This run uses the IHP SG13G2 PDK with a modified .lib file. The gates' delay, capacitance and power values were changed, so the results differ from those of the original IHP SG13G2. The other PDK files (.lef, .gds, wire RC) are unchanged.

`src/rtl/fht_stage_sequencer.sv`:
```
// Stage/address sequencer for the 4-bank radix-2 FHT core.
// Define FHT_CTRL_HALF_RATE_EN for two-cycle ticks (WE on the second cycle).
module fht_stage_sequencer #(
  parameter int A_BIT    = 9,
  parameter int PIPE_LAT = 3,
  parameter int ST_BIT   = 5
) (
  input  logic              iCLK,
  input  logic              iRESET,
  input  logic              iSTART,
  input  logic [3:0]        iLOG_LEN,
  input  logic              iCE,
  input  logic              iHOLD,
  output logic              oRDY,
  output logic              oDONE,
  output logic [ST_BIT-1:0] oSTAGE,
  output logic              oST_ZERO,
  output logic              oST_LAST,
  output logic [A_BIT-1:0]  oSECTOR,
  output logic              o2ND_HALF,
  output logic              oRD_VALID,
  output logic [A_BIT-1:0]  oADDR_RD_EVEN,
  output logic [A_BIT-1:0]  oADDR_RD_ODD,
  output logic [A_BIT-1:0]  oADDR_WR_EVEN,
  output logic [A_BIT-1:0]  oADDR_WR_ODD,
  output logic [A_BIT-1:0]  oADDR_COEF,
  output logic              oWE_A,
  output logic              oWE_B,
  output logic              oSOURCE
);

  localparam int TW = A_BIT + 5;
  localparam logic [3:0] LMAX = 4'(A_BIT);
  localparam logic [A_BIT:0] ONE = {{A_BIT{1'b0}}, 1'b1};

  typedef enum logic [1:0] {S_IDLE, S_RUN, S_DONE} state_t;

  state_t            r_st;
  logic [3:0]        r_len;
  logic [ST_BIT-1:0] r_s;
  logic [TW-1:0]     r_t;
  logic              r_src;

  logic              w_qual;
  logic              w_tick;
  logic              w_load;
  logic [3:0]        w_len_in;
  logic [TW-1:0]     w_bl;
  logic              w_t_last;
  logic              w_s_last;
  logic              w_s0;
  logic [ST_BIT-1:0] w_ld;
  logic [A_BIT:0]    w_mask;
  logic              w_rd_ok;
  logic              w_wr_ok;
  logic [A_BIT-1:0]  w_rrow;
  logic [A_BIT-1:0]  w_wrow;
  logic [A_BIT:0]    w_roff;
  logic [A_BIT:0]    w_woff;
  logic              w_bypass;
  logic [A_BIT-1:0]  w_coef;
  logic [A_BIT-1:0]  w_sec;
  logic              w_half;

  // Mirror the offset inside its sector: k*D + ((D-o) mod D)
  function automatic logic [A_BIT-1:0] f_odd(
    input logic [A_BIT-1:0] row,
    input logic [A_BIT:0]   mask,
    input logic             bypass
  );
    logic [A_BIT:0] o;
    logic [A_BIT:0] m;
    o = {1'b0, row} & mask;
    m = ({1'b0, row} & ~mask) | ((mask + ONE - o) & mask);
    return bypass ? row : m[A_BIT-1:0];
  endfunction

`ifdef FHT_CTRL_HALF_RATE_EN
  logic r_ph;
  assign w_qual = (r_st == S_RUN) & iCE & ~iHOLD;
  assign w_load = w_qual & ~r_ph;
  assign w_tick = w_qual & r_ph;
`else
  assign w_qual = (r_st == S_RUN) & iCE & ~iHOLD;
  assign w_load = w_qual;
  assign w_tick = w_qual;
`endif

  assign w_len_in = (iLOG_LEN < 4'd2) ? 4'd2 :
                    (iLOG_LEN > LMAX) ? LMAX : iLOG_LEN;
  assign w_bl     = TW'(1) << r_len;
  assign w_t_last = (r_t == w_bl + TW'(PIPE_LAT) - TW'(1));
  assign w_s_last = (r_s == ST_BIT'(r_len) + ST_BIT'(1));
  assign w_s0     = (r_s == '0);
  assign w_ld     = w_s0 ? ST_BIT'(r_len)
                         : ST_BIT'(r_len) - r_s + ST_BIT'(1);
  assign w_mask   = (ONE << w_ld) - ONE;
  assign w_rd_ok  = (r_t < w_bl);
  assign w_wr_ok  = (r_t >= TW'(PIPE_LAT));
  assign w_rrow   = A_BIT'(r_t);
  assign w_wrow   = A_BIT'(r_t - TW'(PIPE_LAT));
  assign w_roff   = {1'b0, w_rrow} & w_mask;
  assign w_woff   = {1'b0, w_wrow} & w_mask;
  assign w_bypass = w_s0 | w_s_last;
  assign w_coef   = w_s0 ? '0
                         : A_BIT'(w_roff << (r_s - ST_BIT'(1)));
  assign w_sec    = A_BIT'({1'b0, w_rrow} >> w_ld);
  assign w_half   = ~w_s0 & (w_mask != '0) &
                    (w_woff >= ((w_mask + ONE) >> 1));

  always_ff @(posedge iCLK) begin
    if (iRESET) begin
      r_st          <= S_IDLE;
      r_len         <= 4'd2;
      r_s           <= '0;
      r_t           <= '0;
      r_src         <= 1'b0;
`ifdef FHT_CTRL_HALF_RATE_EN
      r_ph          <= 1'b0;
`endif
      oRDY          <= 1'b1;
      oDONE         <= 1'b0;
      oSTAGE        <= '0;
      oST_ZERO      <= 1'b0;
      oST_LAST      <= 1'b0;
      oSECTOR       <= '0;
      o2ND_HALF     <= 1'b0;
      oRD_VALID     <= 1'b0;
      oADDR_RD_EVEN <= '0;
      oADDR_RD_ODD  <= '0;
      oADDR_WR_EVEN <= '0;
      oADDR_WR_ODD  <= '0;
      oADDR_COEF    <= '0;
      oWE_A         <= 1'b0;
      oWE_B         <= 1'b0;
      oSOURCE       <= 1'b0;
    end else begin
      oDONE     <= 1'b0;
      oRD_VALID <= 1'b0;
      oWE_A     <= 1'b0;
      oWE_B     <= 1'b0;
      unique case (r_st)
        S_IDLE: begin
          if (iSTART) begin
            r_st  <= S_RUN;
            oRDY  <= 1'b0;
            r_len <= w_len_in;
            r_s   <= '0;
            r_t   <= '0;
            r_src <= 1'b0;
`ifdef FHT_CTRL_HALF_RATE_EN
            r_ph  <= 1'b0;
`endif
          end
        end
        S_RUN: begin
`ifdef FHT_CTRL_HALF_RATE_EN
          if (w_qual) r_ph <= ~r_ph;
`endif
          if (w_load) begin
            oSTAGE    <= r_s;
            oST_ZERO  <= w_s0;
            oST_LAST  <= w_s_last;
            oSOURCE   <= r_src;
            oRD_VALID <= w_rd_ok;
            if (w_rd_ok) begin
              oADDR_RD_EVEN <= w_rrow;
              oADDR_RD_ODD  <= f_odd(w_rrow, w_mask, w_bypass);
              oSECTOR       <= w_sec;
              oADDR_COEF    <= w_coef;
            end
            if (w_wr_ok) begin
              oADDR_WR_EVEN <= w_wrow;
              oADDR_WR_ODD  <= f_odd(w_wrow, w_mask, w_bypass);
              o2ND_HALF     <= w_half;
            end
          end
          if (w_tick) begin
            oWE_A <= w_wr_ok & r_s[0];
            oWE_B <= w_wr_ok & ~r_s[0];
            if (w_t_last) begin
              r_t <= '0;
              if (w_s_last) begin
                r_st  <= S_DONE;
                oDONE <= 1'b1;
              end else begin
                r_s   <= r_s + ST_BIT'(1);
                r_src <= ~r_src;
              end
            end else begin
              r_t <= r_t + TW'(1);
            end
          end
        end
        S_DONE: begin
          r_st          <= S_IDLE;
          oRDY          <= 1'b1;
          r_s           <= '0;
          oSTAGE        <= '0;
          oST_ZERO      <= 1'b0;
          oST_LAST      <= 1'b0;
          oSECTOR       <= '0;
          o2ND_HALF     <= 1'b0;
          oADDR_RD_EVEN <= '0;
          oADDR_RD_ODD  <= '0;
          oADDR_WR_EVEN <= '0;
          oADDR_WR_ODD  <= '0;
          oADDR_COEF    <= '0;
          oSOURCE       <= 1'b0;
        end
        default: r_st <= S_IDLE;
      endcase
    end
  end

endmodule

```
`config.mk`:
```
export PLATFORM = ihp-sg13g2
export DESIGN_NAME = fht_stage_sequencer
export DESIGN_NICKNAME = d
export VERILOG_FILES = /design/src/rtl/fht_stage_sequencer.sv
export SDC_FILE = /design/constraint.sdc
export NUM_CORES = 1
export LEC_CHECK = 0
export BUFFER_PORTS_ARGS = -buffer_cell sg13g2_buf_1
export CELL_PAD_IN_SITES_DETAIL_PLACEMENT = 1
export CELL_PAD_IN_SITES_GLOBAL_PLACEMENT = 1
export CORE_MARGIN = 18
export CORE_UTILIZATION = 35
export CTS_CLUSTER_DIAMETER = 120
export DETAILED_ROUTE_END_ITERATION = 7
export LIB_FILES = /design/modified/sg13g2_stdcell_typ_1p20V_25C.lib
export PLACE_DENSITY_LB_ADDON = 0.1
export SLEW_MARGIN = 20
export SYNTH_ARGS = -nofsm -noshare
export SYNTH_HDL_FRONTEND = slang
export SYNTH_SLANG_ARGS = --single-unit
```
`constraint.sdc`:
```
create_clock -name iCLK -period 2.4 [get_ports iCLK]
set_input_delay 0.12 -clock iCLK [delete_from_list [all_inputs] [get_ports iCLK]]
set_output_delay 0.12 -clock iCLK [all_outputs]
set_load 0.01 [all_outputs]
```
`ihp-sg13g2_excerpts/config.mk`:
```
# Excerpt of ihp-sg13g2/config.mk
# A value set with ?= is a default, which the design's own settings replace.
export DONT_USE_CELLS += \
sg13g2_lgcp_1 \
sg13g2_sighold \
sg13g2_slgcp_1 \
sg13g2_dfrbp_2
export MIN_ROUTING_LAYER    ?= Metal2
export MAX_ROUTING_LAYER    ?= Metal5
```
`ihp-sg13g2_excerpts/tech.lef`:
```
# Excerpt of ihp-sg13g2/lef/sg13g2_tech.lef
LAYER Metal2
  TYPE ROUTING ;
  DIRECTION VERTICAL ;
  PITCH 0.48 ;
  WIDTH 0.20 ;
END Metal2
LAYER Metal3
  TYPE ROUTING ;
  DIRECTION HORIZONTAL ;
  PITCH 0.42 ;
  WIDTH 0.20 ;
END Metal3
LAYER Metal4
  TYPE ROUTING ;
  DIRECTION VERTICAL ;
  PITCH 0.48 ;
  WIDTH 0.20 ;
END Metal4
LAYER Metal5
  TYPE ROUTING ;
  DIRECTION HORIZONTAL ;
  PITCH 0.42 ;
  WIDTH 0.20 ;
END Metal5
# Excerpt of ihp-sg13g2/lef/sg13g2_stdcell.lef
SITE CoreSite
  CLASS CORE ;
  SIZE 0.48 BY 3.78 ;
END CoreSite
```
`ihp-sg13g2_excerpts/setRC.tcl`:
```
# Excerpt of ihp-sg13g2/setRC.tcl
# kohm/um and pF/um, for estimates until the routed wires are extracted.
set_layer_rc -layer Metal2 -resistance 2.53519E-03 -capacitance 1.69121E-04
set_layer_rc -layer Metal3 -resistance 1.54329E-03 -capacitance 1.82832E-04
set_layer_rc -layer Metal4 -resistance 6.31424E-04 -capacitance 1.66454E-04
set_layer_rc -layer Metal5 -resistance 6.84051E-04 -capacitance 8.57431E-05
set_wire_rc -signal -resistance 2.07259E-03 -capacitance 1.73072E-04
set_wire_rc -clock -resistance 2.48603E-03 -capacitance 1.44812E-04
```
`ihp-sg13g2_excerpts/modified/cells.lib`:
```
/* Modified .lib (not the original IHP SG13G2 values) */
/* Excerpt of the modified library that the flow read. Cells: for some kinds of gate, the type with
   the most total area after synthesis (run 1). It also covers part of the worst setup path after
   layout (run 1). Delay tables are given for some arcs of that path, cut to the rows and columns
   near its slews and loads. Where several tables fit an arc's edges, the slowest sets its delay;
   tables that set no delay on this path are left out. Further tables are examples, with their first
   few index points only. Everything else is left out. */
/* /design/modified/sg13g2_stdcell_typ_1p20V_25C.lib (modified) */
library (sg13g2_stdcell_typ_1p20V_25C) {
  delay_model : table_lookup;
  capacitive_load_unit (1,pf);
  leakage_power_unit : "1pW";
  time_unit : "1ns";
  voltage_unit : "1V";
  input_threshold_pct_fall : 50;
  input_threshold_pct_rise : 50;
  nom_voltage : 1.2;
  output_threshold_pct_fall : 50;
  output_threshold_pct_rise : 50;
  slew_lower_threshold_pct_fall : 20;
  slew_lower_threshold_pct_rise : 20;
  slew_upper_threshold_pct_fall : 80;
  slew_upper_threshold_pct_rise : 80;
  power_lut_template (POWER_7x7ds1) {
    variable_1 : input_transition_time;
    variable_2 : total_output_net_capacitance;
  }
  lu_table_template (TIMING_DELAY_7x7ds1) {
    variable_1 : input_net_transition;
    variable_2 : total_output_net_capacitance;
  }
  power_lut_template (passive_POWER_7x1ds1) {
    variable_1 : input_transition_time;
  }
  cell (sg13g2_a21o_1) {
    area : 12.7008;
    pin (X) {
      direction : "output";
      function : "((A1*A2)+B1)";
      timing () {
        related_pin : "A2";
        timing_sense : positive_unate;
        timing_type : combinational;
        when : "!B1";
        cell_rise (TIMING_DELAY_7x7ds1) {
          index_1 ("0.0186, 0.0966, 0.174");
          index_2 ("0.001, 0.0234");
          values ( \
            "0.083844, 0.153725", \
            "0.116732, 0.187033", \
            "0.140749, 0.212134" \
          );
        }
      }
    }
    pin (A1) {
      direction : "input";
      capacitance : 0.00214689;
      rise_capacitance : 0.00214088;
      fall_capacitance : 0.0021529;
    }
    pin (A2) {
      direction : "input";
      capacitance : 0.0022178;
      rise_capacitance : 0.0022526;
      fall_capacitance : 0.00218299;
    }
    pin (B1) {
      direction : "input";
      capacitance : 0.00207899;
      rise_capacitance : 0.00212981;
      fall_capacitance : 0.00202817;
    }
  }
  cell (sg13g2_a21oi_1) {
    area : 9.072;
    cell_leakage_power : 83.5682;
    pin (Y) {
      direction : "output";
      function : "!((A1*A2)+B1)";
    }
    pin (A1) {
      direction : "input";
      capacitance : 0.002381;
      rise_capacitance : 0.00235888;
      fall_capacitance : 0.00240312;
    }
    pin (A2) {
      direction : "input";
      capacitance : 0.0024091;
      rise_capacitance : 0.0024457;
      fall_capacitance : 0.0023725;
    }
    pin (B1) {
      direction : "input";
      capacitance : 0.00227385;
      rise_capacitance : 0.00232955;
      fall_capacitance : 0.00221815;
    }
  }
  cell (sg13g2_and2_1) {
    area : 9.072;
    cell_leakage_power : 134.858;
    pin (X) {
      direction : "output";
      function : "(A*B)";
    }
    pin (A) {
      direction : "input";
      capacitance : 0.00241543;
      rise_capacitance : 0.00241715;
      fall_capacitance : 0.0024137;
    }
    pin (B) {
      direction : "input";
      capacitance : 0.00240931;
      rise_capacitance : 0.00246002;
      fall_capacitance : 0.0023586;
    }
  }
  cell (sg13g2_and2_2) {
    area : 10.8864;
    pin (X) {
      direction : "output";
      function : "(A*B)";
      timing () {
        related_pin : "B";
        timing_sense : positive_unate;
        timing_type : combinational;
        cell_fall (TIMING_DELAY_7x7ds1) {
          index_1 ("0.0186, 0.0966");
          index_2 ("0.001, 0.0468, 0.078");
          values ( \
            "0.0633224, 0.118295, 0.148502", \
            "0.0970241, 0.152735, 0.182972" \
          );
        }
      }
    }
    pin (A) {
      direction : "input";
      capacitance : 0.00241171;
      rise_capacitance : 0.00241551;
      fall_capacitance : 0.0024079;
    }
    pin (B) {
      direction : "input";
      capacitance : 0.00242556;
      rise_capacitance : 0.00248084;
      fall_capacitance : 0.00237028;
    }
  }
  cell (sg13g2_buf_1) {
    area : 7.2576;
    cell_leakage_power : 65.087;
    pin (X) {
      direction : "output";
      function : "A";
    }
    pin (A) {
      direction : "input";
      capacitance : 0.00199178;
      rise_capacitance : 0.0020176;
      fall_capacitance : 0.00196596;
    }
  }
  cell (sg13g2_buf_4) {
    area : 14.5152;
    pin (X) {
      direction : "output";
      function : "A";
      timing () {
        related_pin : "A";
        timing_sense : positive_unate;
        timing_type : combinational;
        cell_fall (TIMING_DELAY_7x7ds1) {
          index_1 ("0.0186, 0.0966, 0.174");
          index_2 ("0.001, 0.0936");
          values ( \
            "0.0537024, 0.108916", \
            "0.0858668, 0.141947", \
            "0.107091, 0.164966" \
          );
        }
      }
    }
    pin (A) {
      direction : "input";
      capacitance : 0.00325789;
      rise_capacitance : 0.0033961;
      fall_capacitance : 0.0031197;
    }
  }
  cell (sg13g2_dfrbpq_1) {
    area : 48.9888;
    cell_leakage_power : 459.464;
    pin (Q) {
      direction : "output";
      function : "IQ";
    }
    pin (CLK) {
      direction : "input";
      capacitance : 0.00216035;
      rise_capacitance : 0.00231609;
      fall_capacitance : 0.00197865;
      internal_power () {
        rise_power (passive_POWER_7x1ds1) {
          index_1 ("0.0186, 0.0966, 0.174");
          values ( \
            "0.0134771, 0.0130058, 0.013038" \
          );
        }
      }
    }
    pin (D) {
      direction : "input";
      capacitance : 0.0011073;
      rise_capacitance : 0.00109943;
      fall_capacitance : 0.00111518;
    }
    pin (RESET_B) {
      direction : "input";
      capacitance : 0.00396759;
      rise_capacitance : 0.00397534;
      fall_capacitance : 0.00396114;
    }
    ff (IQ,IQN) {
      clear : "RESET_B'";
      clocked_on : "CLK";
      next_state : "D";
    }
  }
  cell (sg13g2_dfrbpq_2) {
    area : 50.8032;
    pin (Q) {
      direction : "output";
      function : "IQ";
      timing () {
        related_pin : "CLK";
        timing_sense : non_unate;
        timing_type : rising_edge;
        cell_rise (TIMING_DELAY_7x7ds1) {
          index_1 ("0.0186, 0.0966");
          index_2 ("0.001, 0.0468");
          values ( \
            "0.221072, 0.315803", \
            "0.270637, 0.365356" \
          );
        }
      }
    }
    pin (CLK) {
      direction : "input";
      capacitance : 0.00216767;
      rise_capacitance : 0.00232367;
      fall_capacitance : 0.00198565;
    }
    pin (D) {
      direction : "input";
      capacitance : 0.00111016;
      rise_capacitance : 0.0011024;
      fall_capacitance : 0.00111793;
    }
    pin (RESET_B) {
      direction : "input";
      capacitance : 0.00400196;
      rise_capacitance : 0.00401004;
      fall_capacitance : 0.00399523;
    }
    ff (IQ,IQN) {
      clear : "RESET_B'";
      clocked_on : "CLK";
      next_state : "D";
    }
  }
  cell (sg13g2_inv_1) {
    area : 5.4432;
    cell_leakage_power : 34.0217;
    pin (Y) {
      direction : "output";
      function : "!(A)";
      timing () {
        related_pin : "A";
        timing_sense : negative_unate;
        timing_type : combinational;
        cell_rise (TIMING_DELAY_7x7ds1) {
          index_1 ("0.0186, 0.0966, 0.174");
          index_2 ("0.001, 0.0234, 0.039");
          values ( \
            "0.0271454, 0.112064, 0.169141", \
            "0.0525801, 0.16814, 0.227491", \
            "0.0652863, 0.21256, 0.278833" \
          );
        }
      }
    }
    pin (A) {
      direction : "input";
      capacitance : 0.00295347;
      rise_capacitance : 0.00300678;
      fall_capacitance : 0.00290018;
    }
  }
  cell (sg13g2_mux2_1) {
    area : 18.144;
    cell_leakage_power : 261.119;
    pin (X) {
      direction : "output";
      function : "(!S*A0)+(S*A1)";
      timing () {
        related_pin : "A0";
        timing_sense : positive_unate;
        timing_type : combinational;
        cell_rise (TIMING_DELAY_7x7ds1) {
          index_1 ("0.0186, 0.0966, 0.174");
          index_2 ("0.001, 0.0234, 0.039");
          values ( \
            "0.0769849, 0.1458, 0.189055", \
            "0.111591, 0.18073, 0.22408", \
            "0.13514, 0.20515, 0.248638" \
          );
        }
      }
    }
    pin (A0) {
      direction : "input";
      capacitance : 0.00330885;
      rise_capacitance : 0.00335938;
      fall_capacitance : 0.00325832;
    }
    pin (A1) {
      direction : "input";
      capacitance : 0.00343269;
      rise_capacitance : 0.00348301;
      fall_capacitance : 0.00338236;
    }
    pin (S) {
      direction : "input";
      capacitance : 0.00600987;
      rise_capacitance : 0.00606494;
      fall_capacitance : 0.0059548;
    }
  }
  cell (sg13g2_nand2_1) {
    area : 7.2576;
    cell_leakage_power : 65.8089;
    pin (Y) {
      direction : "output";
      function : "!(A*B)";
    }
    pin (A) {
      direction : "input";
      capacitance : 0.00314566;
      rise_capacitance : 0.00319113;
      fall_capacitance : 0.0031002;
    }
    pin (B) {
      direction : "input";
      capacitance : 0.00324615;
      rise_capacitance : 0.00337467;
      fall_capacitance : 0.00311762;
    }
  }
  cell (sg13g2_nand3_1) {
    area : 9.072;
    pin (Y) {
      direction : "output";
      function : "!(A*B*C)";
      timing () {
        related_pin : "B";
        timing_sense : negative_unate;
        timing_type : combinational;
        cell_fall (TIMING_DELAY_7x7ds1) {
          index_1 ("0.0186, 0.0966");
          index_2 ("0.001, 0.0234, 0.039");
          values ( \
            "0.061312, 0.216939, 0.323891", \
            "0.091196, 0.256525, 0.364015" \
          );
        }
      }
    }
    pin (A) {
      direction : "input";
      capacitance : 0.00313895;
      rise_capacitance : 0.00317816;
      fall_capacitance : 0.00309974;
    }
    pin (B) {
      direction : "input";
      capacitance : 0.00328034;
      rise_capacitance : 0.00339525;
      fall_capacitance : 0.00316544;
    }
    pin (C) {
      direction : "input";
      capacitance : 0.0032473;
      rise_capacitance : 0.00337927;
      fall_capacitance : 0.00311532;
    }
  }
  cell (sg13g2_nor2_1) {
    area : 7.2576;
    cell_leakage_power : 40.6325;
    pin (Y) {
      direction : "output";
      function : "!(A+B)";
      internal_power () {
        related_pin : "B";
        rise_power (POWER_7x7ds1) {
          index_1 ("0.0186, 0.0966");
          index_2 ("0.001, 0.0234");
          values ( \
            "0.00403642, 0.00479139", \
            "0.00388568, 0.00433368" \
          );
        }
      }
    }
    pin (A) {
      direction : "input";
      capacitance : 0.00367922;
      rise_capacitance : 0.00364474;
      fall_capacitance : 0.00371371;
    }
    pin (B) {
      direction : "input";
      capacitance : 0.00353206;
      rise_capacitance : 0.00362125;
      fall_capacitance : 0.00344286;
    }
  }
  cell (sg13g2_nor2b_1) {
    area : 9.072;
    pin (Y) {
      direction : "output";
      function : "!(A+!B_N)";
      timing () {
        related_pin : "B_N";
        timing_sense : positive_unate;
        timing_type : combinational;
        cell_rise (TIMING_DELAY_7x7ds1) {
          index_1 ("0.0186, 0.0966");
          index_2 ("0.001, 0.0234, 0.039");
          values ( \
            "0.0726095, 0.205231, 0.295924", \
            "0.106483, 0.239355, 0.330327" \
          );
        }
      }
    }
    pin (A) {
      direction : "input";
      capacitance : 0.00353741;
      rise_capacitance : 0.00362683;
      fall_capacitance : 0.00344799;
    }
    pin (B_N) {
      direction : "input";
      capacitance : 0.00274178;
      rise_capacitance : 0.00277832;
      fall_capacitance : 0.00270525;
    }
  }
  cell (sg13g2_o21ai_1) {
    area : 9.072;
    cell_leakage_power : 124.107;
    pin (Y) {
      direction : "output";
      function : "!((A1+A2)*B1)";
      timing () {
        related_pin : "B1";
        timing_sense : negative_unate;
        timing_type : combinational;
        when : "(!A1 * A2)";
        cell_rise (TIMING_DELAY_7x7ds1) {
          index_1 ("0.0186, 0.0966");
          index_2 ("0.001, 0.0234");
          values ( \
            "0.0249007, 0.0986698", \
            "0.0474924, 0.139893" \
          );
        }
      }
      internal_power () {
        related_pin : "B1";
        rise_power (POWER_7x7ds1) {
          index_1 ("0.0186, 0.0966, 0.174");
          index_2 ("0.001, 0.0234, 0.039");
          values ( \
            "0.00284813, 0.00371182, 0.003699", \
            "0.0025902, 0.00331488, 0.00338042", \
            "0.00283957, 0.00307161, 0.00330092" \
          );
        }
      }
    }
    pin (A1) {
      direction : "input";
      capacitance : 0.00357384;
      rise_capacitance : 0.00367203;
      fall_capacitance : 0.00347566;
    }
    pin (A2) {
      direction : "input";
      capacitance : 0.00354104;
      rise_capacitance : 0.00373919;
      fall_capacitance : 0.00334288;
    }
    pin (B1) {
      direction : "input";
      capacitance : 0.00340221;
      rise_capacitance : 0.0034976;
      fall_capacitance : 0.00330682;
    }
  }
  cell (sg13g2_or2_1) {
    area : 9.072;
    cell_leakage_power : 80.4265;
    pin (X) {
      direction : "output";
      function : "(A+B)";
      timing () {
        related_pin : "A";
        timing_sense : positive_unate;
        timing_type : combinational;
        cell_rise (TIMING_DELAY_7x7ds1) {
          index_1 ("0.0186, 0.0966, 0.174");
          index_2 ("0.001, 0.0234");
          values ( \
            "0.049039, 0.106437", \
            "0.0813714, 0.139224", \
            "0.102222, 0.160832" \
          );
        }
      }
    }
    pin (A) {
      direction : "input";
      capacitance : 0.00251812;
      rise_capacitance : 0.00250849;
      fall_capacitance : 0.00252775;
    }
    pin (B) {
      direction : "input";
      capacitance : 0.00234306;
      rise_capacitance : 0.00239594;
      fall_capacitance : 0.00229018;
    }
  }
  cell (sg13g2_tiehi) {
    area : 7.2576;
    cell_leakage_power : 54.0015;
    pin (L_HI) {
      direction : "output";
      function : "1";
    }
  }
  cell (sg13g2_xnor2_1) {
    area : 14.5152;
    cell_leakage_power : 151.918;
    pin (Y) {
      direction : "output";
      function : "!(A^B)";
      timing () {
        related_pin : "A";
        timing_sense : non_unate;
        timing_type : combinational;
        cell_rise (TIMING_DELAY_7x7ds1) {
          index_1 ("0.0186, 0.0966, 0.174");
          index_2 ("0.001, 0.0234");
          values ( \
            "0.0620116, 0.212513", \
            "0.0934091, 0.249185", \
            "0.112914, 0.280858" \
          );
        }
      }
    }
    pin (A) {
      direction : "input";
      capacitance : 0.00511583;
      rise_capacitance : 0.00514603;
      fall_capacitance : 0.00508563;
    }
    pin (B) {
      direction : "input";
      capacitance : 0.00463036;
      rise_capacitance : 0.00464975;
      fall_capacitance : 0.00461098;
    }
  }
}
```
(results with the modified .lib)
---- Yosys cells after proc, flatten, opt, wreduce, memory -nomap -nowiden ----
Index checks and enable logic that the tools add are counted.
operators by class
  reductions and logical operators ........ 18
  add/sub/neg operators ................... 13
  eq/ne operators ......................... 11
  $mul .................................... 0
  div/mod/pow operators ................... 0
  shift operators ......................... 4
  mux-type cells .......................... 56
  bitwise gates (word level) .............. 23
  magnitude comparators ................... 5
operator list
  kind                                                                 number
  two-way mux 9 bit                                                    15
  one-hot mux 9 bit (2 select lines)                                   6
  two-way mux 14 bit                                                   3
  bitwise AND 9 bit                                                    4
  two-way mux 5 bit                                                    6
  one-hot mux 14 bit (2 select lines)                                  1
  bitwise AND 9 x 10 -> 10 bit                                         2
  OR 9 bit                                                             2
  subtractor 9 bit                                                     2
  one-hot mux 5 bit (3 select lines)                                   1
  adder 14 x 1 -> 14 bit (second input constant)                       1
  adder 14 x 2 -> 14 bit (second input constant)                       1
  == test 14 bit                                                       1
  greater-or-equal comparator 14 x 2 -> 1 bit (second input constant)  1
  less-than comparator 14 bit                                          1
  != test 2 bit (second input constant)                                7
  << shifter 1 x 4 -> 14 bit (first input constant)                    1
  subtractor 14 x 1 -> 14 bit (second input constant)                  1
  one-hot mux 1 bit (2 select lines)                                   6
  adder 10 x 1 -> 10 bit (second input constant)                       1
  adder 5 x 1 -> 5 bit (second input constant)                         2
  greater-or-equal comparator 10 x 9 -> 1 bit                          1
  two-way mux 1 bit                                                    10
  one-hot mux 5 bit (2 select lines)                                   1
  other kinds (31)                                                     53
word-level totals
  register bits after elaboration ......... 94
  bits of input ports ..................... 9
  memory bits (read-only) ................. 0
  bits in writable memories ............... 0
  output and inout port bits .............. 68
  memories ................................ 0
  word-level logic and storage cells ...... 151
  latch bits .............................. 0

---- Depth between registers and ports, before layout ----
Gate-level depths: netlist (run 1).
  word-level depth ........................ 13
  depth in mapped cells ................... 16
  mapped depth without buffers ............ 10

---- Worst setup path before layout (run 1) ----
No wires, ideal clock.
  path kind ............................... flip-flop to flip-flop
  start ................................... register r_len[0]
  end ..................................... register o2ND_HALF
  slack ................................... 500 ps
  library setup time ...................... 165 ps
  arrival ................................. 1735 ps
  cell stages (with the launch flop) ...... 13
  cells stage by stage .................... dfrbpq_1 > buf_2 > nor2b_2 > mux2_1 > mux2_1 > nor4_2 > buf_2 > nand3_1 > a221oi_1 > a21oi_1 > o21ai_1 > nand4_1 > a21oi_1
between the ends
  longest elaborated chain between the ends .. 11
  elaborated cells between the ends (all ways) .. 14
ends and longest elaborated chain
  what                                                                              line      source
  start, declared                                                                   39        logic [3:0] r_len;
  start signal, assigned                                                            147       r_len <= w_len_in;
  subtractor 4 x 5 -> 5 bit                                                         96        : ST_BIT'(r_len) - r_s + ST_BIT'(1);
  adder 5 x 1 -> 5 bit                                                              96
  two-way mux 5 bit (*)                                                             95        assign w_ld = w_s0 ? ST_BIT'(r_len)
  << shifter 1 x 5 -> 10 bit (*)                                                    97        assign w_mask = (ONE << w_ld) - ONE;
  subtractor 10 x 1 -> 10 bit (*)                                                   97
  adder 10 x 1 -> 10 bit, or another cell as far along                              -
  greater-or-equal comparator 10 x 9 -> 1 bit or bitwise AND 1 bit (tied branches)  109, 108
  bitwise AND 1 bit (*)                                                             108       assign w_half = ~w_s0 & (w_mask != '0) &
  two-way mux 1 bit (*)                                                             172       if (w_wr_ok) begin
  two-way mux 1 bit (*)                                                             160       if (w_load) begin
  one-hot mux 1 bit (2 select lines) (*)                                            142       unique case (r_st)
  end signal, assigned                                                              175       o2ND_HALF <= w_half;
  end, declared                                                                     20        output logic o2ND_HALF,
Every way passes the cells marked *; elsewhere a longest branch is shown, timed or not. The select of a mux whose other input is x is not followed.
A chain may end at the register's enable or synchronous reset.

---- Final worst setup path (run 1) ----
  start ................................... register r_len[0]
  end ..................................... register oADDR_COEF[4]
between the ends
  longest elaborated chain between the ends .. 11
  elaborated cells between the ends (all ways) .. 15
ends and longest elaborated chain
  what                                line  source
  subtractor 4 x 5 -> 5 bit           96
  adder 5 x 1 -> 5 bit                96
  two-way mux 5 bit                   95
  << shifter 1 x 5 -> 10 bit          97
  subtractor 10 x 1 -> 10 bit         97
  bitwise AND 9 x 10 -> 10 bit        -
  << shifter 10 x 5 -> 9 bit          106   : A_BIT'(w_roff << (r_s - ST_BIT'(1)));
  two-way mux 9 bit                   105   assign w_coef = w_s0 ? '0
  two-way mux 9 bit                   166   if (w_rd_ok) begin
  two-way mux 9 bit                   160
  one-hot mux 9 bit (2 select lines)  142
  end signal, assigned                170   oADDR_COEF <= w_coef;
  end, declared                       26    output logic [A_BIT-1:0] oADDR_COEF,
Parallel ways exist; a longest one is shown, timed or not. The select of a mux whose other input is x is not followed.

---- Cells and area after synthesis (run 1), for the excerpt's cell types ----
instances and area
  cell              number  total area (um2)
  dfrbpq_1          92      4507.0
  o21ai_1           94      852.8
  nor2_1            107     776.6
  a21oi_1           74      671.3
  nand2_1           88      638.7
  xnor2_1           34      493.5
  mux2_1            25      453.6
  nand3_1           50      453.6
  buf_1             60      435.5
  and2_1            27      244.9
  inv_1             41      223.2
  nor2b_1           17      154.2
  or2_1             17      154.2
  a21o_1            11      139.7
  buf_4             8       116.1
  tiehi             1       7.3
  other types (21)  216     2462.6
  total             962     12784.8

---- Slew, load and delay along the final worst setup path (run 1) ----
With extracted wires. A load is pins plus wire; the timer also models wire resistance, so a delay can differ from the table's value at that load.
launch
  path kind ............................... flip-flop to flip-flop
  launch clock arrival .................... 0.2348 ns
arcs
  cell      pins    edge in and out  input wire delay (ns)  slew at the input (ns)  output load (pF)  cell delay (ns)  output arrival (ns)
  dfrbpq_2  CLK->Q  rise->rise       0.0000                 0.0241                  0.0462            0.3173           0.5521
  buf_2     A->X    rise->rise       0.0010                 0.1350                  0.0421            0.1453           0.6985
  buf_1     A->X    rise->rise       0.0015                 0.0828                  0.0335            0.1470           0.8470
  buf_1     A->X    rise->rise       0.0004                 0.1222                  0.0178            0.1200           0.9674
  nand2b_1  A_N->Y  rise->rise       0.0003                 0.0701                  0.0090            0.1121           1.0798
  nor2b_1   B_N->Y  rise->rise       0.0001                 0.0723                  0.0065            0.1287           1.2086
  o21ai_1   A2->Y   rise->fall       0.0001                 0.0919                  0.0060            0.0806           1.2893
  o21ai_1   B1->Y   fall->rise       0.0000                 0.0625                  0.0081            0.0644           1.3538
  a21o_1    A2->X   rise->rise       0.0001                 0.1112                  0.0042            0.1313           1.4852
  nand3_1   B->Y    rise->fall       0.0000                 0.0331                  0.0053            0.0970           1.5822
  buf_4     A->X    fall->fall       0.0000                 0.0880                  0.0181            0.0926           1.6748
  buf_1     A->X    fall->fall       0.0006                 0.0260                  0.0338            0.1150           1.7903
  buf_2     A->X    fall->fall       0.0009                 0.0946                  0.0418            0.1301           1.9213
  and2_2    B->X    fall->fall       0.0005                 0.0666                  0.0267            0.1149           2.0367
  buf_1     A->X    fall->fall       0.0005                 0.0474                  0.0242            0.1050           2.1422
  a22oi_1   A2->Y   fall->rise       0.0006                 0.0700                  0.0036            0.0958           2.2385
  a21oi_1   A1->Y   rise->fall       0.0000                 0.0768                  0.0033            0.0712           2.3098
at the end point
  arrival ................................. 2.3098 ns
  data required time ...................... 2.4755 ns
  slack ................................... 0.1658 ns

(results with the modified .lib)
==> results.cfg, run 1 <==
[setup_path]
r2r_setup_slack_ps = 170
cp_top_family = buffers and inverters
crit_required_ps = 2480
r2r-end = oADDR_COEF[4]
critical_path_arrival_ps = 2310
crit_slowest_cell = dfrbpq_2
crit_buf_inv = 7
worst-setup-path-type = reg2reg
crit_path_max_fanout = 8
crit_end = oADDR_COEF[4]
worst-r2r-cell-count = 16
cp-startpoint = r_len[0]
crit_path_frequent_cell = buf_1
critPathLaunchType = register
timing.rr.start = r_len[0]
slowest_delay_ps = 320
crit_cells = 16
crit_path_end_kind = register
cp_cell_sequence = buf_2 > buf_1 > buf_1 > nand2b_1 > nor2b_1 > o21ai_1 > o21ai_1 > a21o_1 > nand3_1 > buf_4 > buf_1 > buf_2 > and2_2 > buf_1 > a22oi_1 > a21oi_1

[floorplan]
die-area_um2 = 51600
die-height_um = 227
ios = 77
tap_cells = 0
rows = 50
initial_core_util_pct = 35.5
coreArea_um2 = 36000
die_x_um = 227

[layout]
mostFrequentLayoutCells = 215 x buf_1, 107 x nor2_1, 94 x o21ai_1
antenna_cells = 0
syn_to_final_growth_pct = 19.2
nets = 1222
fin_area_um2 = 15200
fill_cells = 2680
final_common_cell = buf_1
drive_above_1_share_pct = 5.68

[synthesis]
synth_warnings = 1
netlist_area_um2 = 12800
yosysSeqAreaShare_pct = 35.3
synthFlopType = dfrbpq_1
synthCells = 962
ys_ff_latch = 92
syn_avg_cell_area_um2 = 13.3
synth_cell_types = 37

[timing]
finalHoldViolCount = 0
finalMaxSlewViolations = 0
final-setup-viol-count = 0
fmax_mhz = 448
grt_setup_unrepaired = no
worst_clock_skew_ps = 15.4
worst_slew_pin_slew_ps = 382
period_needed_ps = 2230
maxSlewHeadroom_pct = 84.8
finalCritPeriodShare_pct = 93.1
drv_fanout = 1
hold-worst-slack_ps = 104

[drt]
metal2_length_mm = 18.2
avgRoutedWirePerCell_um = 29.9
antenna_left = 0
vias = 7340
wl_mm = 36.3
dr.first_iter.drc_count = 312
wl_metal3_mm = 16.9
drc_errors = 0
vias_per_cell = 6.04
routed-wl-metal4_mm = 1.15
first_pass_iters = 5

[global_routing]
antenna_found_initial = 0
grt_pass1_vias = 7693
grt_use_total_pct = 9.36
grt_pass1_wl_mm = 54.9
grt_max_degree = 17
gr-total-overflow = 0

[clock_tree]
cts.clk_slew.worst_paths_ps = 30
clkLatencyLatePin_ps = 250
cts_made_buffers = 17
numClockSinks = 92
htreeDepth = 4
cts_tree = built
cts.path.max_buffers = 2
root_buffer = buf_8

[outcome]
status = finished with violations
violations = max-fanout violations

[placement]
dpl.hpwl_mm = 29.6
finalWeightedCongestion = 0.517
portBuffers = 76
placed_cell_area_um2 = 14400

[pwr]
peakVddDrop_v = 0.00898
p_per_area_nw_per_um2 = 367
p_leak_uw = 1.13

[run]
drv_cap = 0

[worst_hold_path]
min_path_type = in2reg
area by class of cell:
type                    instances  area (um^2)  share of cell area, %
inverters                      41          223                   1.46
clock buffers                  21          786                   5.16
multi-input cells             728         7220                   47.4
tie cells                      92          668                   4.38
flip-flops and latches         92         4510                   29.6
repair buffers                241         1830                   12.0
Yosys cell counts, types with 5 or more instances:
cell / instances / area [um^2]
and3_1: 8 / 102
a221oi_1: 17 / 247
buf_4: 8 / 116
nand2_1: 88 / 639
nand3b_1: 12 / 152
nand4_1: 12 / 131
a21oi_1: 74 / 671
nand2_2: 5 / 54.4
nand3_1: 50 / 454
xnor2_1: 34 / 494
buf_1: 60 / 435
nor4_1: 8 / 87.1
nor2_1: 107 / 777
a22oi_1: 35 / 380
or2_1: 17 / 154
nor3_1: 32 / 290
nor2b_1: 17 / 154
nand2b_1: 20 / 181
xor2_1: 7 / 102
o21ai_1: 94 / 853
and2_1: 27 / 245
mux2_1: 25 / 454
or4_1: 6 / 87.1
dfrbpq_1: 92 / 4510
buf_2: 32 / 290
inv_1: 41 / 223
or3_1: 7 / 88.9
a21o_1: 11 / 140
metrics by stage:
step                total power (uW)  setup TNS (ps)  util (%)  instances  worst slack [ps]
floorplan                       3060               0         -       1053               500
global placement                3210           -2.55      39.9       1189             -2.55
detailed placement              3210            -471      39.9       1189             -83.4
CTS                             5620               0      42.2       1212              71.2
global route                    5760               0      42.3       1215              9.34
finish                          5600               0      42.3       1215               166
repair_timing:
action                     in CTS  in global routing
pin swaps                       1                  3
resized for setup               1                  8
setup buffers                   2                  3
hold buffers                    0                  0
setup endpoints to repair      15                 23
cell families (layout without fill, tap and decap cells):
kind of cell / count (synthesis) / in the layout / synth area share [%]
flops: 92 / 92 / 35.3
simple gates: 427 / 427 / 29.4
xor+xnor: 41 / 41 / 4.65
mux: 27 / 27 / 4.14
other cells: 1 / 92 / 0.0568
buf+inv: 141 / 303 / 8.33
compound gates: 233 / 233 / 18.1
worst min-delay path, delay by kind of cell:
kind,cells,cell delay [ps]
buf+inv,1,60
compound gates,1,60
simple gates,1,50
report_power, final:
part / internal, uW / total (uW) / switching [uW]
clock network: 1920 / 2390 / 460
registers: 2560 / 2580 / 14.1
logic: 307 / 634 / 326
total: 4800 / 5600 / 801
routing by layer:
layer	share of wire (%)	GRT usage, %	vias to the layer above
Metal1	-	-	3779
Metal2	50	22.2	3409
Metal3	47	15.7	146
Metal4	3.2	0.179	6
Metal5	0.080	0	-
registers in the layout, indices dropped and copies added, names as in the netlist, 2 cells and up:
| register | flops |
|---|---|
| oADDR_WR_ODD | 8 |
| r_len | 4 |
| oSECTOR | 9 |
| oADDR_RD_EVEN | 8 |
| oADDR_RD_ODD | 9 |
| oADDR_WR_EVEN | 9 |
| r_s | 5 |
| oADDR_COEF | 9 |
| r_st | 2 |
| r_t | 14 |
| oSTAGE | 5 |
worst min path at each step:
stage	from	end	depth (start not counted)
2_1_floorplan	iLOG_LEN[2]	r_len[2]	2
3_3_place_gp	oADDR_COEF[6]	oADDR_COEF[6]	2
3_5_place_dp	oADDR_RD_ODD[8]	oADDR_RD_ODD[8]	2
4_1_cts	iLOG_LEN[2]	r_len[2]	3
5_1_grt	iLOG_LEN[2]	r_len[2]	3
6_report	iLOG_LEN[2]	r_len[2]	3
Power figures use the tool's default switching activity.
==> run 2: changes to the inputs <==
==> constraint.sdc (replaced) <==
create_clock -name iCLK -period 1.8 [get_ports iCLK]
set_input_delay 0.09 -clock iCLK [delete_from_list [all_inputs] [get_ports iCLK]]
set_output_delay 0.09 -clock iCLK [all_outputs]
set_load 0.01 [all_outputs]
(results with the modified .lib)
==> results.cfg, run 2 (synthesized netlist as in run 1, its figures left out) <==
[outcome]
status = finished with violations
violations = max-fanout violations, negative setup slack

[timing]
fmax_mhz = 469
worst_clock_skew_ps = 4.65
finalMaxSlewViolations = 0
final-setup-viol-count = 53
grt_setup_unrepaired = yes
finalHoldViolCount = 0
finalCritPeriodShare_pct = 118
worst_slew_pin_slew_ps = 481
period_needed_ps = 2130
hold-worst-slack_ps = 78.0
drv_fanout = 1
setup-tns-final_ps = -8230
setup_slack_ps = -331
maxSlewHeadroom_pct = 80.8

[setup_path]
critPathLaunchType = register
worst-setup-path-type = reg2reg
cp_cell_sequence = buf_1 > nand2b_2 > nor3_2 > buf_2 > nor3_2 > a221oi_1 > buf_2 > buf_2 > o21ai_1 > buf_2 > buf_8 > nor2_2 > o21ai_1 > buf_1 > o21ai_1 > mux2_1 > o21ai_1
crit_required_ps = 1870
crit_path_max_fanout = 4
crit_path_end_kind = register
crit_buf_inv = 7
crit_slowest_cell = dfrbpq_2
cp_top_family = buffers and inverters
slowest_delay_ps = 270
critical_path_arrival_ps = 2200

[floorplan]
tap_cells = 0
initial_core_util_pct = 35.5
ios = 77
die_x_um = 227
die-area_um2 = 51600
coreArea_um2 = 36000
die-height_um = 227
rows = 50

[drt]
highest_layer = Metal5
metal2_length_mm = 21.6
vias = 8441
wl_metal3_mm = 17.8
routed-wl-metal4_mm = 1.19
wl_mm = 40.7
drc_errors = 0
vias_per_cell = 5.67
dr.first_iter.drc_count = 443
avgRoutedWirePerCell_um = 27.3
antenna_left = 0
first_pass_iters = 5

[global_routing]
grt_max_degree = 17
antenna_found_initial = 0
gr-total-overflow = 0
grt_pass1_wl_mm = 61.3
grt_pass1_vias = 8788
grt_use_total_pct = 10.3

[layout]
fin_area_um2 = 19000
largest_reg_flops = 14
nets = 1495
fill_cells = 2624
finalNonFillerCells = 1488
largest-register = r_t
drive_above_1_share_pct = 19.6
final_common_cell = buf_1
mostFrequentLayoutCells = 362 x buf_1, 94 x o21ai_1, 92 x tiehi
syn_to_final_growth_pct = 48.6
antenna_cells = 0

[clock_tree]
cts.clk_slew.worst_paths_ps = 20
cts_made_buffers = 17
numClockSinks = 92
clkLatencyLatePin_ps = 240
htreeDepth = 4
cts.path.max_buffers = 2
root_buffer = buf_8
cts_tree = built

[pwr]
p_comb_share_pct = 18.2
seqPwrFrac_pct = 42.5
swShare_pct = 14.5
p_switching_uw = 1170
peakVddDrop_v = 0.0171
p_int_uw = 6910
clock_power_share_pct = 39.3
p_leak_uw = 0.898
p_per_area_nw_per_um2 = 425

[worst_hold_path]
min_path_type = in2reg

[placement]
finalWeightedCongestion = 0.527
placed_cell_area_um2 = 16000
dpl.cell_count = 1369
portBuffers = 76
dpl.hpwl_mm = 31.3

[run]
drv_cap = 0
## run 2: cell types whose count changed in the layout (fill, tap and decap cells not counted), moves of 14 or more
cell,previous run,this run
buf_1,215,362
nor2_2,1,27
nand2_2,5,22
nand2_1,88,71
buf_8,2,42
buf_2,25,90
a21oi_2,2,19
a21oi_1,74,57
nor2_1,107,81
buf_16,16,30
## run 2: tightest hold or removal path: stages
cell      delay, ps
buf_1            60
nand3b_1         50
a21oi_1          60
## run 2: repair_timing
item                                    4_1_cts  5_1_grt
endpoints found under the setup margin       68       77
setup buffers                                72       47
gates resized for setup                     144      109
pin swaps                                   104      109
endpoints found under the hold margin         1        0
hold buffers                                  1        0
## run 2: final cells by class
type                       instances  area [um^2]  area share (%)
multi-input combinational        728         7620            40.1
timing repair buffer             514         5170            27.2
sequential                        92         4520            23.8
clock buffer                      21          786            4.14
tie                               92          668            3.51
inverter                          41          229            1.20
## run 2: stage by stage
stage / worst slack, ps / utilization, % / power (uW)
CTS: -182 / 50.5 / 7940
global route: -437 / 52.7 / 8320
finish: -331 / 52.7 / 8080
floorplan: -99.9 / - / 4100
global placement: -474 / 44.4 / 4470
detailed placement: -490 / 44.4 / 4480
## run 2: path summary, 6_finish.rpt
path / startpoint / endpoint / slack (ps) / depth (start not counted)
setup reg to reg: r_len[1] / oADDR_WR_ODD[7] / -330 / 17
hold / removal: iLOG_LEN[2] / r_len[2] / 80 / 3
hold reg to reg: oADDR_COEF[6] / oADDR_COEF[6] / 350 / 2
setup / recovery: r_len[1] / oADDR_WR_ODD[7] / -330 / 17
## run 2: routing by layer
layer	GRT usage, %	vias to the layer above
Metal3	16.7	177
Metal4	0.0852	6
Metal1	-	4333
Metal2	25.5	3925
Metal5	0	-
## run 2: power by group through the flow
| stage | logic (uW) | clock network, uW | registers (uW) |
|---|---|---|---|
| floorplan | 652 | 0 | 3450 |
| global placement | 1020 | 0 | 3460 |
| detailed placement | 1020 | 0 | 3460 |
| CTS | 1270 | 3240 | 3440 |
| global route | 1550 | 3330 | 3440 |
| finish | 1470 | 3170 | 3440 |
==> run 3: changes to the inputs <==
==> constraint.sdc (replaced) <==
create_clock -name iCLK -period 1.85 [get_ports iCLK]
set_input_delay 0.0925 -clock iCLK [delete_from_list [all_inputs] [get_ports iCLK]]
set_output_delay 0.0925 -clock iCLK [all_outputs]
set_load 0.01 [all_outputs]
(results with the modified .lib)
==> results.cfg, run 3 (synthesized netlist as in run 1, its figures left out) <==
[outcome]
status = finished with violations
violations = max-fanout violations, negative setup slack

[run]
drv_cap = 0

[placement]
dpl.cell_count = 1372
finalWeightedCongestion = 0.514
dpl.hpwl_mm = 31.8
portBuffers = 76

[timing]
worst_clock_skew_ps = 16.8
finalCritPeriodShare_pct = 122
finalMaxSlewViolations = 0
maxSlewHeadroom_pct = 83.9
setup_slack_ps = -405
final-setup-viol-count = 50
period_needed_ps = 2260
grt_setup_unrepaired = yes
worst_slew_pin_slew_ps = 404
finalHoldViolCount = 0
fmax_mhz = 443
drv_fanout = 1

[drt]
vias_per_cell = 5.78
first_pass_iters = 5
drc_errors = 0
routed-wl-metal4_mm = 1.97
vias = 8698
highest_layer = Metal5
avgRoutedWirePerCell_um = 28.7
metal2_length_mm = 22.9
wl_metal3_mm = 18.3
dr.first_iter.drc_count = 599
wl_mm = 43.2
antenna_left = 0

[layout]
fill_cells = 2632
finalNonFillerCells = 1505
mostFrequentLayoutCells = 385 x buf_1, 94 x o21ai_1, 92 x tiehi
antenna_cells = 0
largest-register = r_t
drive_above_1_share_pct = 19.5
syn_to_final_growth_pct = 48.4
final_common_cell = buf_1
nets = 1512
largest_reg_flops = 14

[worst_hold_path]
hold_end = r_len[2]
min_path_type = in2reg
holdPathStages = 3
holdCritStartpoint = iLOG_LEN[2]

[global_routing]
antenna_found_initial = 0
grt_max_degree = 17
grt_use_total_pct = 10.7
grt_pass1_vias = 8749
gr-total-overflow = 0
grt_pass1_wl_mm = 62.5

[pwr]
p_leak_uw = 0.894
p_per_area_nw_per_um2 = 419
total_power_uw = 7950
peakVddDrop_v = 0.0185

[setup_path]
critPathLaunchType = register
r2r-end = oADDR_RD_ODD[7]
critical_path_arrival_ps = 2340
crit_required_ps = 1940
worst-r2r-cell-count = 17
crit_path_max_fanout = 4
timing.rr.start = r_len[0]
r2r_setup_slack_ps = -410
crit_path_end_kind = register
worst-setup-path-type = reg2reg

[clock_tree]
holdBufCountCts = 0
clkLatencyLatePin_ps = 250
numClockSinks = 92
cts_made_buffers = 17
cts_tree = built
root_buffer = buf_8
cts.path.max_buffers = 2
cts.clk_slew.worst_paths_ps = 30
htreeDepth = 4

[floorplan]
tap_cells = 0
rows = 50
coreArea_um2 = 36000
die-height_um = 227
initial_core_util_pct = 35.5
die_x_um = 227
die-area_um2 = 51600
ios = 77
-- run 3: cell count changes in the layout (fill, tap and decap cells not counted), sizes merged --
cell / before / now
dlygate4sd3: 1 / 0
buf: 534 / 552
-- run 3: cell type report --
type                            count  area, um^2  area share (%)
Sequential cell                    92        4520            23.8
Tie cell                           92         668            3.52
Timing Repair Buffer              531        5100            26.9
Multi-Input combinational cell    728        7670            40.4
Inverter                           41         240            1.26
Clock buffer                       21         786            4.14
-- run 3: what timing repair did --
item | in CTS | in global routing
setup endpoints to repair | 72 | 75
setup buffers | 61 | 62
cloned | 0 | 0
resized for setup | 134 | 111
pin swaps | 80 | 76
-- run 3: report_power, final --
group          internal [uW]  switching [uW]
sequential              3330            13.6
combinational            926             557
clock                   2500             630
total                   6750            1200
-- run 3: routing by layer --
layer / global-route usage (%) / up-vias
Metal1: - / 4383
Metal5: 0 / -
Metal4: 0.221 / 13
Metal3: 16.8 / 275
Metal2: 26.7 / 4027
-- run 3: worst max-delay path, cell delays in order (launching register included) --
cell and delay [ps]:
dfrbpq_2 250, buf_1 70, buf_2 70, nand3_1 100, buf_2 100, nor3_2 120, o21ai_1 120, a221oi_1 180
buf_2 120, buf_8 70, or2_1 100, buf_2 100, a21o_1 130, nand3_1 110, o21ai_1 180, buf_2 110
xnor2_1 100, a21oi_2 70
-- run 3: worst max-delay path by stage --
stage | startpoint | endpoint
floorplan | r_len[0] | o2ND_HALF
global placement | r_len[0] | oADDR_COEF[6]
detailed placement | r_len[0] | oADDR_COEF[6]
CTS | r_len[1] | o2ND_HALF
global route | r_len[0] | oADDR_RD_ODD[7]
finish | r_len[0] | oADDR_RD_ODD[7]
-- run 3: metrics by stage --
step	instance area [um^2]	setup TNS (ps)	hold slack [ps]	util (%)	worst slack [ps]
final	19000	-9140	75.8	52.7	-405
after global routing	19000	-14330	112	52.7	-444
after CTS	17800	-3350	65.5	49.5	-161
after detailed placement	16000	-13300	323	44.3	-311
after global placement	16000	-11680	322	44.3	-317
after floorplan	13400	-110	223	-	-49.9
